### config.mk
export PLATFORM = ihp-sg13g2
export DESIGN_NAME = addsub_sequencer
export DESIGN_NICKNAME = d
export VERILOG_FILES = /design/src/rtl/addsub_pkg.sv /design/src/rtl/addsub_slice.sv /design/src/rtl/addsub_sequencer.sv
export SDC_FILE = /design/constraint.sdc
export NUM_CORES = 1
export LEC_CHECK = 0
export ABC_AREA = 1
export BUFFER_PORTS_ARGS = -buffer_cell sg13g2_buf_4
export CORE_MARGIN = 20
export CORE_UTILIZATION = 55
export CTS_BUF_LIST = sg13g2_buf_16
export DETAILED_ROUTE_END_ITERATION = 6
export PLACE_DENSITY = 0.82
export SYNTH_ARGS = -nofsm -noshare
export SYNTH_HDL_FRONTEND = slang
export SYNTH_SLANG_ARGS = --single-unit
export TNS_END_PERCENT = 5
### constraint.sdc
create_clock -name clk -period 2 [get_ports clk]
set_input_delay 0.3 -clock clk [delete_from_list [all_inputs] [get_ports clk]]
set_output_delay 0.3 -clock clk [all_outputs]
set_load 0.005 [all_outputs]
### src/rtl/addsub_pkg.sv
// Shared types and default widths for the multi-word add/subtract sequencer.
package addsub_pkg;

  localparam int DEFAULT_DATA_WIDTH = 8;
  localparam int DEFAULT_NUM_WORDS  = 4;

  typedef enum logic [1:0] {
    IDLE = 2'd0,
    RUN  = 2'd1,
    DONE = 2'd2
  } state_e;

endpackage

### src/rtl/addsub_slice.sv
// One-word combinational add/subtract slice; the sequencer reuses it for every word.
// msb_cin (carry into the word MSB) is only produced when ADDSUB_SEQ_OVERFLOW_EN is defined.
module addsub_slice
  import addsub_pkg::*;
#(
  parameter int DATA_WIDTH = DEFAULT_DATA_WIDTH
) (
  input  logic [DATA_WIDTH-1:0] a,
  input  logic [DATA_WIDTH-1:0] b,
  input  logic                  sub,
  input  logic                  cin,
  output logic [DATA_WIDTH-1:0] sum,
  output logic                  cout,
  output logic                  msb_cin
);

  logic [DATA_WIDTH-1:0] b_eff;
  logic [DATA_WIDTH:0]   total;

  // NOTE: always_comb uses blocking '=' so later lines see the values just computed.
  always_comb begin
    b_eff = sub ? ~b : b;
    total = {1'b0, a} + {1'b0, b_eff} + {{DATA_WIDTH{1'b0}}, cin};
  end

  assign sum  = total[DATA_WIDTH-1:0];
  assign cout = total[DATA_WIDTH];

`ifdef ADDSUB_SEQ_OVERFLOW_EN
  // The MSB sum bit is a ^ b ^ carry-in, so the carry-in falls out by XOR.
  assign msb_cin = a[DATA_WIDTH-1] ^ b_eff[DATA_WIDTH-1] ^ sum[DATA_WIDTH-1];
`else
  assign msb_cin = 1'b0;
`endif

endmodule

### src/rtl/addsub_sequencer.sv
// Word-serial add/subtract of two NUM_WORDS x DATA_WIDTH operands, one word per cycle, LSW first.
// Define ADDSUB_SEQ_OVERFLOW_EN to build signed-overflow detection; otherwise overflow is tied 0.
module addsub_sequencer
  import addsub_pkg::*;
#(
  parameter int DATA_WIDTH = DEFAULT_DATA_WIDTH,
  parameter int NUM_WORDS  = DEFAULT_NUM_WORDS
) (
  input  logic                            clk,
  input  logic                            rst_n,
  input  logic                            in_valid,
  output logic                            in_ready,
  input  logic [DATA_WIDTH*NUM_WORDS-1:0] a,
  input  logic [DATA_WIDTH*NUM_WORDS-1:0] b,
  input  logic                            sub,
  output logic                            out_valid,
  input  logic                            out_ready,
  output logic [DATA_WIDTH*NUM_WORDS-1:0] result,
  output logic                            carry_out,
  output logic                            overflow
);

  localparam int TOTAL_W = DATA_WIDTH * NUM_WORDS;
  localparam int IDX_W   = (NUM_WORDS > 1) ? $clog2(NUM_WORDS) : 1;
  localparam logic [IDX_W-1:0] LAST_IDX = IDX_W'(NUM_WORDS - 1);

  state_e             state_q, state_d;
  logic [IDX_W-1:0]   idx_q;
  logic               carry_q;
  logic               sub_q;
  logic               carry_out_q;
  logic [TOTAL_W-1:0] a_q, b_q, result_q;

  logic                  accept, running, last_word;
  logic [DATA_WIDTH-1:0] a_word, b_word, sum_word;
  logic                  slice_cout, slice_msb_cin;

  assign in_ready  = (state_q == IDLE);
  assign out_valid = (state_q == DONE);
  assign accept    = in_valid && in_ready;
  assign running   = (state_q == RUN);
  assign last_word = (idx_q == LAST_IDX);

  assign a_word = a_q[int'(idx_q)*DATA_WIDTH +: DATA_WIDTH];
  assign b_word = b_q[int'(idx_q)*DATA_WIDTH +: DATA_WIDTH];

  addsub_slice #(.DATA_WIDTH(DATA_WIDTH)) u_slice (
    .a       (a_word),
    .b       (b_word),
    .sub     (sub_q),
    .cin     (carry_q),
    .sum     (sum_word),
    .cout    (slice_cout),
    .msb_cin (slice_msb_cin)
  );

  // NOTE: every variable gets a default at the top of always_comb so no path leaves it unassigned (no latch).
  always_comb begin
    state_d = state_q;
    case (state_q)
      IDLE:    if (in_valid)  state_d = RUN;
      RUN:     if (last_word) state_d = DONE;
      DONE:    if (out_ready) state_d = IDLE;
      default: state_d = IDLE;
    endcase
  end

  // NOTE: clocked state uses non-blocking '<=' so all registers update from pre-edge values.
  always_ff @(posedge clk or negedge rst_n) begin
    if (!rst_n) begin
      state_q     <= IDLE;
      idx_q       <= '0;
      carry_q     <= 1'b0;
      sub_q       <= 1'b0;
      a_q         <= '0;
      b_q         <= '0;
      result_q    <= '0;
      carry_out_q <= 1'b0;
    end else begin
      state_q <= state_d;
      if (accept) begin
        a_q     <= a;
        b_q     <= b;
        sub_q   <= sub;
        idx_q   <= '0;
        carry_q <= sub;
      end else if (running) begin
        result_q[int'(idx_q)*DATA_WIDTH +: DATA_WIDTH] <= sum_word;
        carry_q <= slice_cout;
        idx_q   <= idx_q + 1'b1;
        if (last_word) carry_out_q <= slice_cout;
      end
    end
  end

  assign result    = result_q;
  assign carry_out = carry_out_q;

`ifdef ADDSUB_SEQ_OVERFLOW_EN
  logic overflow_q;

  always_ff @(posedge clk or negedge rst_n) begin
    if (!rst_n)                   overflow_q <= 1'b0;
    else if (running && last_word) overflow_q <= slice_msb_cin ^ slice_cout;
  end

  assign overflow = overflow_q;
`else
  logic unused_msb_cin;
  assign unused_msb_cin = slice_msb_cin;
  assign overflow       = 1'b0;
`endif

endmodule

==> results of run 1 <==
==> area by class of cell <==
| class | count | share of cell area |
|---|---|---|
| Clock buffer | 17 | 0.0706 |
| Multi-Input combinational cell | 277 | 0.282 |
| Tie cell | 1 | 0.000665 |
| Clock inverter | 9 | 0.00449 |
| Sequential cell | 103 | 0.462 |
| Timing Repair Buffer | 153 | 0.171 |
| Inverter | 17 | 0.00897 |
==> logic make-up after synthesis <==
| logic type | Yosys count | synth area share |
|---|---|---|
| compound gates | 65 | 0.0744 |
| xor+xnor | 19 | 0.0328 |
| buf+inv | 37 | 0.0330 |
| flops | 103 | 0.600 |
| mux | 62 | 0.134 |
| other cells | 1 | 0.000863 |
| simple gates | 131 | 0.125 |
==> repair_timing <==
item	in CTS	in global routing
setup buffers	0	6
endpoints found under the setup margin	0	14
hold endpoints to repair	0	0
resized for setup	0	3
hold buffers	0	0
==> registers in the layout (all words and copies together), names as in the netlist <==
name	cells
a_q	32
b_q	32
result	32
idx_q	2
state_q	2
carry_out	1
carry_q	1
sub_q	1
==> through the flow <==
stage / instances / setup TNS (ns) / hold WS (ns) / area [sq um] / util
after detailed placement: 545 / 0 / 0.287 / 10100 / 0.674
final: 577 / 0 / 0.261 / 10900 / 0.732
after floorplan: 418 / 0 / 0.269 / 8410 / -
after CTS: 571 / 0 / 0.250 / 10900 / 0.729
after global routing: 577 / -0.0309 / 0.239 / 10900 / 0.732
after global placement: 545 / 0 / 0.288 / 10100 / 0.674
==> synth_stat cells (all sizes together) <==
| library cell | instances |
|---|---|
| nor2 | 45 |
| o21ai | 8 |
| nor3 | 1 |
| a22oi | 20 |
| nand2 | 72 |
| nand2b | 1 |
| nand3 | 5 |
| nand4 | 3 |
| dfrbpq | 103 |
| nor2b | 4 |
| inv | 17 |
| xor2 | 7 |
| mux2 | 62 |
| tielo | 1 |
| xnor2 | 12 |
| buf | 20 |
| a21oi | 37 |
==> per-layer routing <==
layer | vias up | share of wire
Metal1 | 1804 | -
Metal2 | 1575 | 0.52
Metal3 | 58 | 0.45
Metal4 | 0 | 0.022
Metal5 | - | 0
==> worst min-delay path, stage by stage <==
cell and delay, ns:
buf_4 0.06, nor2_1 0.05, a21oi_1 0.03
==> cells in the final DEF, fill, tap and decap left out <==
cell type,instances
buf_4,104
dfrbpq_1,101
mux2_1,62
nand2_1,56
buf_1,47
nor2_1,42
a21oi_1,37
inv_1,25
a22oi_1,20
buf_16,17
nand2_2,16
xnor2_1,12
o21ai_1,8
xor2_1,7
nand3_1,5
nor2b_1,4
nor2_2,3
nand4_1,3
dfrbpq_2,2
buf_2,2
inv_4,1
nor3_1,1
nand2b_1,1
tielo,1
==> worst paths after layout <==
path,start,cells after the start,slack (ns),end
worst max register to register,idx_q[1],17,0.14,result[7]
worst min-delay path,a[24],3,0.26,a_q[24]
worst max-delay path,idx_q[1],17,0.14,result[7]
worst min register to register,a_q[9],2,0.29,a_q[9]
min in group asynchronous,rst_n,1,0.30,carry_q
max in group asynchronous,rst_n,3,1.14,b_q[24]
==> results.ini, run 1 <==
[die]
die_y_um = 164
initial_core_util = 0.563
tapCellCount = 0
die_width_um = 164
coreArea_sq_um = 14900
io_pins = 105
rows = 32
dieArea_sq_um = 26800

[logic_synthesis]
synthCells = 418
syn_area_per_cell_sq_um = 20.1
synth_cell_types = 22
netlist_area_sq_um = 8410
yosys.area.top_type = dfrbpq_1
synth-seq-area-share = 0.600
synth_warnings = 1
synth_top_cell_area_share = 0.600
syn-num-nets = 487
ys_seq_elements = 103
ys_top_cells_by_area = dfrbpq_1 60%, mux2_1 13%, nand2_1 4.8%, a21oi_1 4.0%, nor2_1 3.6%

[sta]
drv_fanout = 1
slew_viol_final = 0
setup_viol = 0
tightest_slew_ns = 0.382
hold_violations = 0
fmax_ghz = 0.536
period_share = 0.932
rsz0062_at_grt = true
clock_skew_ns = 0.0113
fin_ws_ns = 0.135
min_period_ns = 1.86
max_slew_margin = 0.848

[clocking]
numCtsBuffers = 17
clockRootBuffer = buf_16
h-tree-depth = 4
clkLatencyLatePin_ns = 0.22
ctsLongestPathBuffers = 2
clock-sinks = 103
cts_tree = built
clk_pin_slew_ns = 0.03

[run_status]
status = finished with violations
violations = max-fanout violations

[finish]
multi_input_area_sq_um = 3080
areaGrowthSynthToFinish_pct = 29.9
final_layout_size_suffix_gt1_frac = 0.251
diodes = 0
nets = 639
regArea_sq_um = 5050
nFillCells = 609

[placed_design]
dp_worst_setup_slack_ns = 0.0858
hpwl_um = 13100
io_buffers = 103
gp_congestion = 0.531

[drt]
dr_wl_metal4_um = 364
drt-initial-drc-count = 112
wire_per_inst_um = 29.0
routed_wl_um = 16700
wl_metal2_um = 8760
ant_nets = 0
drtPass1Iterations = 4
wl_metal3_um = 7610
num_vias = 3437
avgViaCountPerCell = 5.96
drc = 0

[grt]
grt.total_usage = 0.0863
first_global_vias = 3735
grt_use_metal4 = 0.00120
use_metal2 = 0.213
busiest_layer = Metal2
grt-ovfl-total = 0
grt_max_degree = 17
grtUsagemetal3 = 0.139
grt_pass1_wl_um = 25600
antenna_found_initial = 0

[setup_path]
end_kind = flop
crit_family = simple AND/OR/NAND/NOR gates
worst-path-max-fanout = 8
cpMostUsedCell = nand2_2
cp_num_buf_inv = 2
worst_path_max_delay_cell = dfrbpq_2
critical-path-max-stage-delay_ns = 0.24
arrival_ns = 1.95
path_class = flop to flop
cp-start-kind = flop
worstPathRequired_ns = 2.09
critical_path.cell_chain = nor2_2 > buf_1 > buf_1 > a22oi_1 > nand2_1 > xor2_1 > nand2_2 > nand2_2 > nand2_2 > nand2_2 > nand2_2 > nand2_2 > nand2_2 > nand2_2 > nand2_2 > nand2_2 > a21oi_1

[worst_hold_path]
min_path_type = input pin to flop

[flow_run]
maxCapViolations = 0

Power of run 1 is left out: the tool's default activity adds up to more than one toggle a clock period on the data nets, which glitch-free logic cannot reach.
==> run 2, diff against run 1 <==
ABC_AREA = not set   (was 1)
CORE_MARGIN = not set   (was 20)
PLACE_DENSITY = 0.81   (was 0.82)
==> results.ini, run 2 <==
[run_status]
status = finished with violations
violations = max-fanout violations

[clocking]
h-tree-depth = 4
ctsLongestPathBuffers = 2
clkLatencyLatePin_ns = 0.23
numCtsBuffers = 17
clock-sinks = 103
clockRootBuffer = buf_16
cts_tree = built
clk_pin_slew_ns = 0.03

[grt]
grt_pass1_wl_um = 25800
grt-ovfl-total = 0
first_global_vias = 3649
grt.total_usage = 0.0877
grt_max_degree = 17
antenna_found_initial = 0

[logic_synthesis]
synth_warnings = 1
synth_commonest_cells = 103 x dfrbpq_1, 93 x mux2_1, 20 x nand2_1, 18 x buf_1, 17 x nor2_1
netlist_area_sq_um = 8940
synth.most_common_cell = dfrbpq_1
synth_top_cell_area_share = 0.564
synth-seq-area-share = 0.564
synthCells = 380
yosys_most_used_dff = dfrbpq_1
synth_cell_types = 31
ys_top_cells_by_area = dfrbpq_1 56%, mux2_1 19%, mux4_1 6.8%, xnor2_1 2.1%, nand2_1 1.6%
syn_area_per_cell_sq_um = 23.5
yosys.area.top_type = dfrbpq_1
syn-num-nets = 449
ys_seq_elements = 103

[setup_path]
worst_path_max_delay_cell = mux4_1
cp-start-kind = flop
cpMostUsedCell = o21ai_1
cp_num_buf_inv = 3
path_class = flop to flop
end_kind = flop
critical_path.cell_chain = buf_8 > mux4_1 > nor2b_2 > o21ai_1 > a221oi_1 > or4_1 > o21ai_1 > buf_1 > xnor2_1 > buf_2 > mux2_1
critical-path-max-stage-delay_ns = 0.27
arrival_ns = 2.06
worstPathRequired_ns = 2.11
worst-path-max-fanout = 8
crit_family = compound AO/OA/AOI/OAI gates

[die]
initial_core_util = 0.563
tapCellCount = 0
die_y_um = 162
io_pins = 105
coreArea_sq_um = 15900
rows = 33
dieArea_sq_um = 26400
die_width_um = 162

[placed_design]
hpwl_um = 12800
dpl_cell_area_sq_um = 10600
dp_worst_setup_slack_ns = -0.0188
io_buffers = 103
gp_congestion = 0.528

[drt]
drt-initial-drc-count = 144
drtPass1Iterations = 4
num_vias = 3375
avgViaCountPerCell = 6.18
ant_nets = 0
drc = 0
wire_per_inst_um = 30.4
routed_wl_um = 16600

[sta]
slew_viol_final = 0
fin_ws_ns = 0.0455
drv_fanout = 1
setup_viol = 0
clock_skew_ns = 0.0273
hold_violations = 0
min_period_ns = 1.95
rsz0062_at_grt = false
period_share = 0.977
fmax_ghz = 0.512
max_slew_margin = 0.858
tightest_slew_ns = 0.357

[finish]
final_layout_size_suffix_gt1_frac = 0.245
layout_commonest_cell = buf_4
final_cell_mix = 104 x buf_4, 101 x dfrbpq_1, 93 x mux2_1
diodes = 0
areaGrowthSynthToFinish_pct = 29.0
fin_area_sq_um = 11500
nets = 608

[flow_run]
maxCapViolations = 0

[worst_hold_path]
min_path_type = input pin to flop

-- run 2: changes by cell type after synthesis, sizes merged, moves of 4 or more --
cell	delta
nand2	-52
buf	+4
a21oi	-26
a22oi	-17
inv	-6
a221oi	+6
o21ai	+4
mux4	+16
nor2b	+6
nand2b	+5
xor2	-5
mux2	+31
or2	+7
nor2	-28
-- run 2: area by class of cell --
type	instances	area [sq um]
tie cells	1	7.26
inverters	11	61.7
multi-input cells	241	3600
clock inverters	9	49.0
clock buffers	17	771
fillers	624	4330
repair buffers	164	2000
flip-flops and latches	103	5050
-- run 2: worst paths after layout --
kind                           start  slack (ns)  cells after the start    endpoint
max in group asynchronous      rst_n        1.07                      4     b_q[19]
setup / recovery            idx_q[0]        0.05                     11  result[29]
hold / removal                 a[31]        0.26                      2     a_q[31]
min in group asynchronous      rst_n        0.43                      2     a_q[22]
setup reg to reg            idx_q[0]        0.05                     11  result[29]
hold reg to reg            carry_out        0.31                      2   carry_out
-- run 2: metal layers --
metal	global-route usage	part of all wire	vias up	wire length, um
Metal3	0.147	0.47	71	7830
Metal5	0	0	-	0
Metal4	0.00104	0.028	0	465
Metal2	0.209	0.50	1523	8310
Metal1	-	-	1781	-
-- run 2: per-stage QoR --
step / utilization / hold WS, ns / instances / setup TNS (ns)
after CTS: 0.720 / 0.248 / 534 / 0
after global placement: 0.668 / 0.308 / 507 / 0
final: 0.727 / 0.264 / 546 / 0
after detailed placement: 0.668 / 0.311 / 507 / -0.0374
after floorplan: - / 0.292 / 380 / 0
after global routing: 0.727 / 0.192 / 546 / 0
-- run 2: kinds of logic after synthesis --
family | after synthesis | synth area share
other | 1 | 0.000812
muxes | 109 | 0.257
and+or+nand+nor | 83 | 0.0802
buffers and inverters | 35 | 0.0331
AOI/OAI and AO/OA | 34 | 0.0402
xor gates and xnor gates | 15 | 0.0244
DFF | 103 | 0.564
-- run 2: timing repair --
action                                  in CTS  in global routing
endpoints found under the setup margin       4                 13
hold buffers                                 0                  0
setup buffers                                1                 12
pin swaps                                    1                  7
resized for setup                            0                  6
endpoints found under the hold margin        0                  0
Power of run 2 is left out for the same reason.
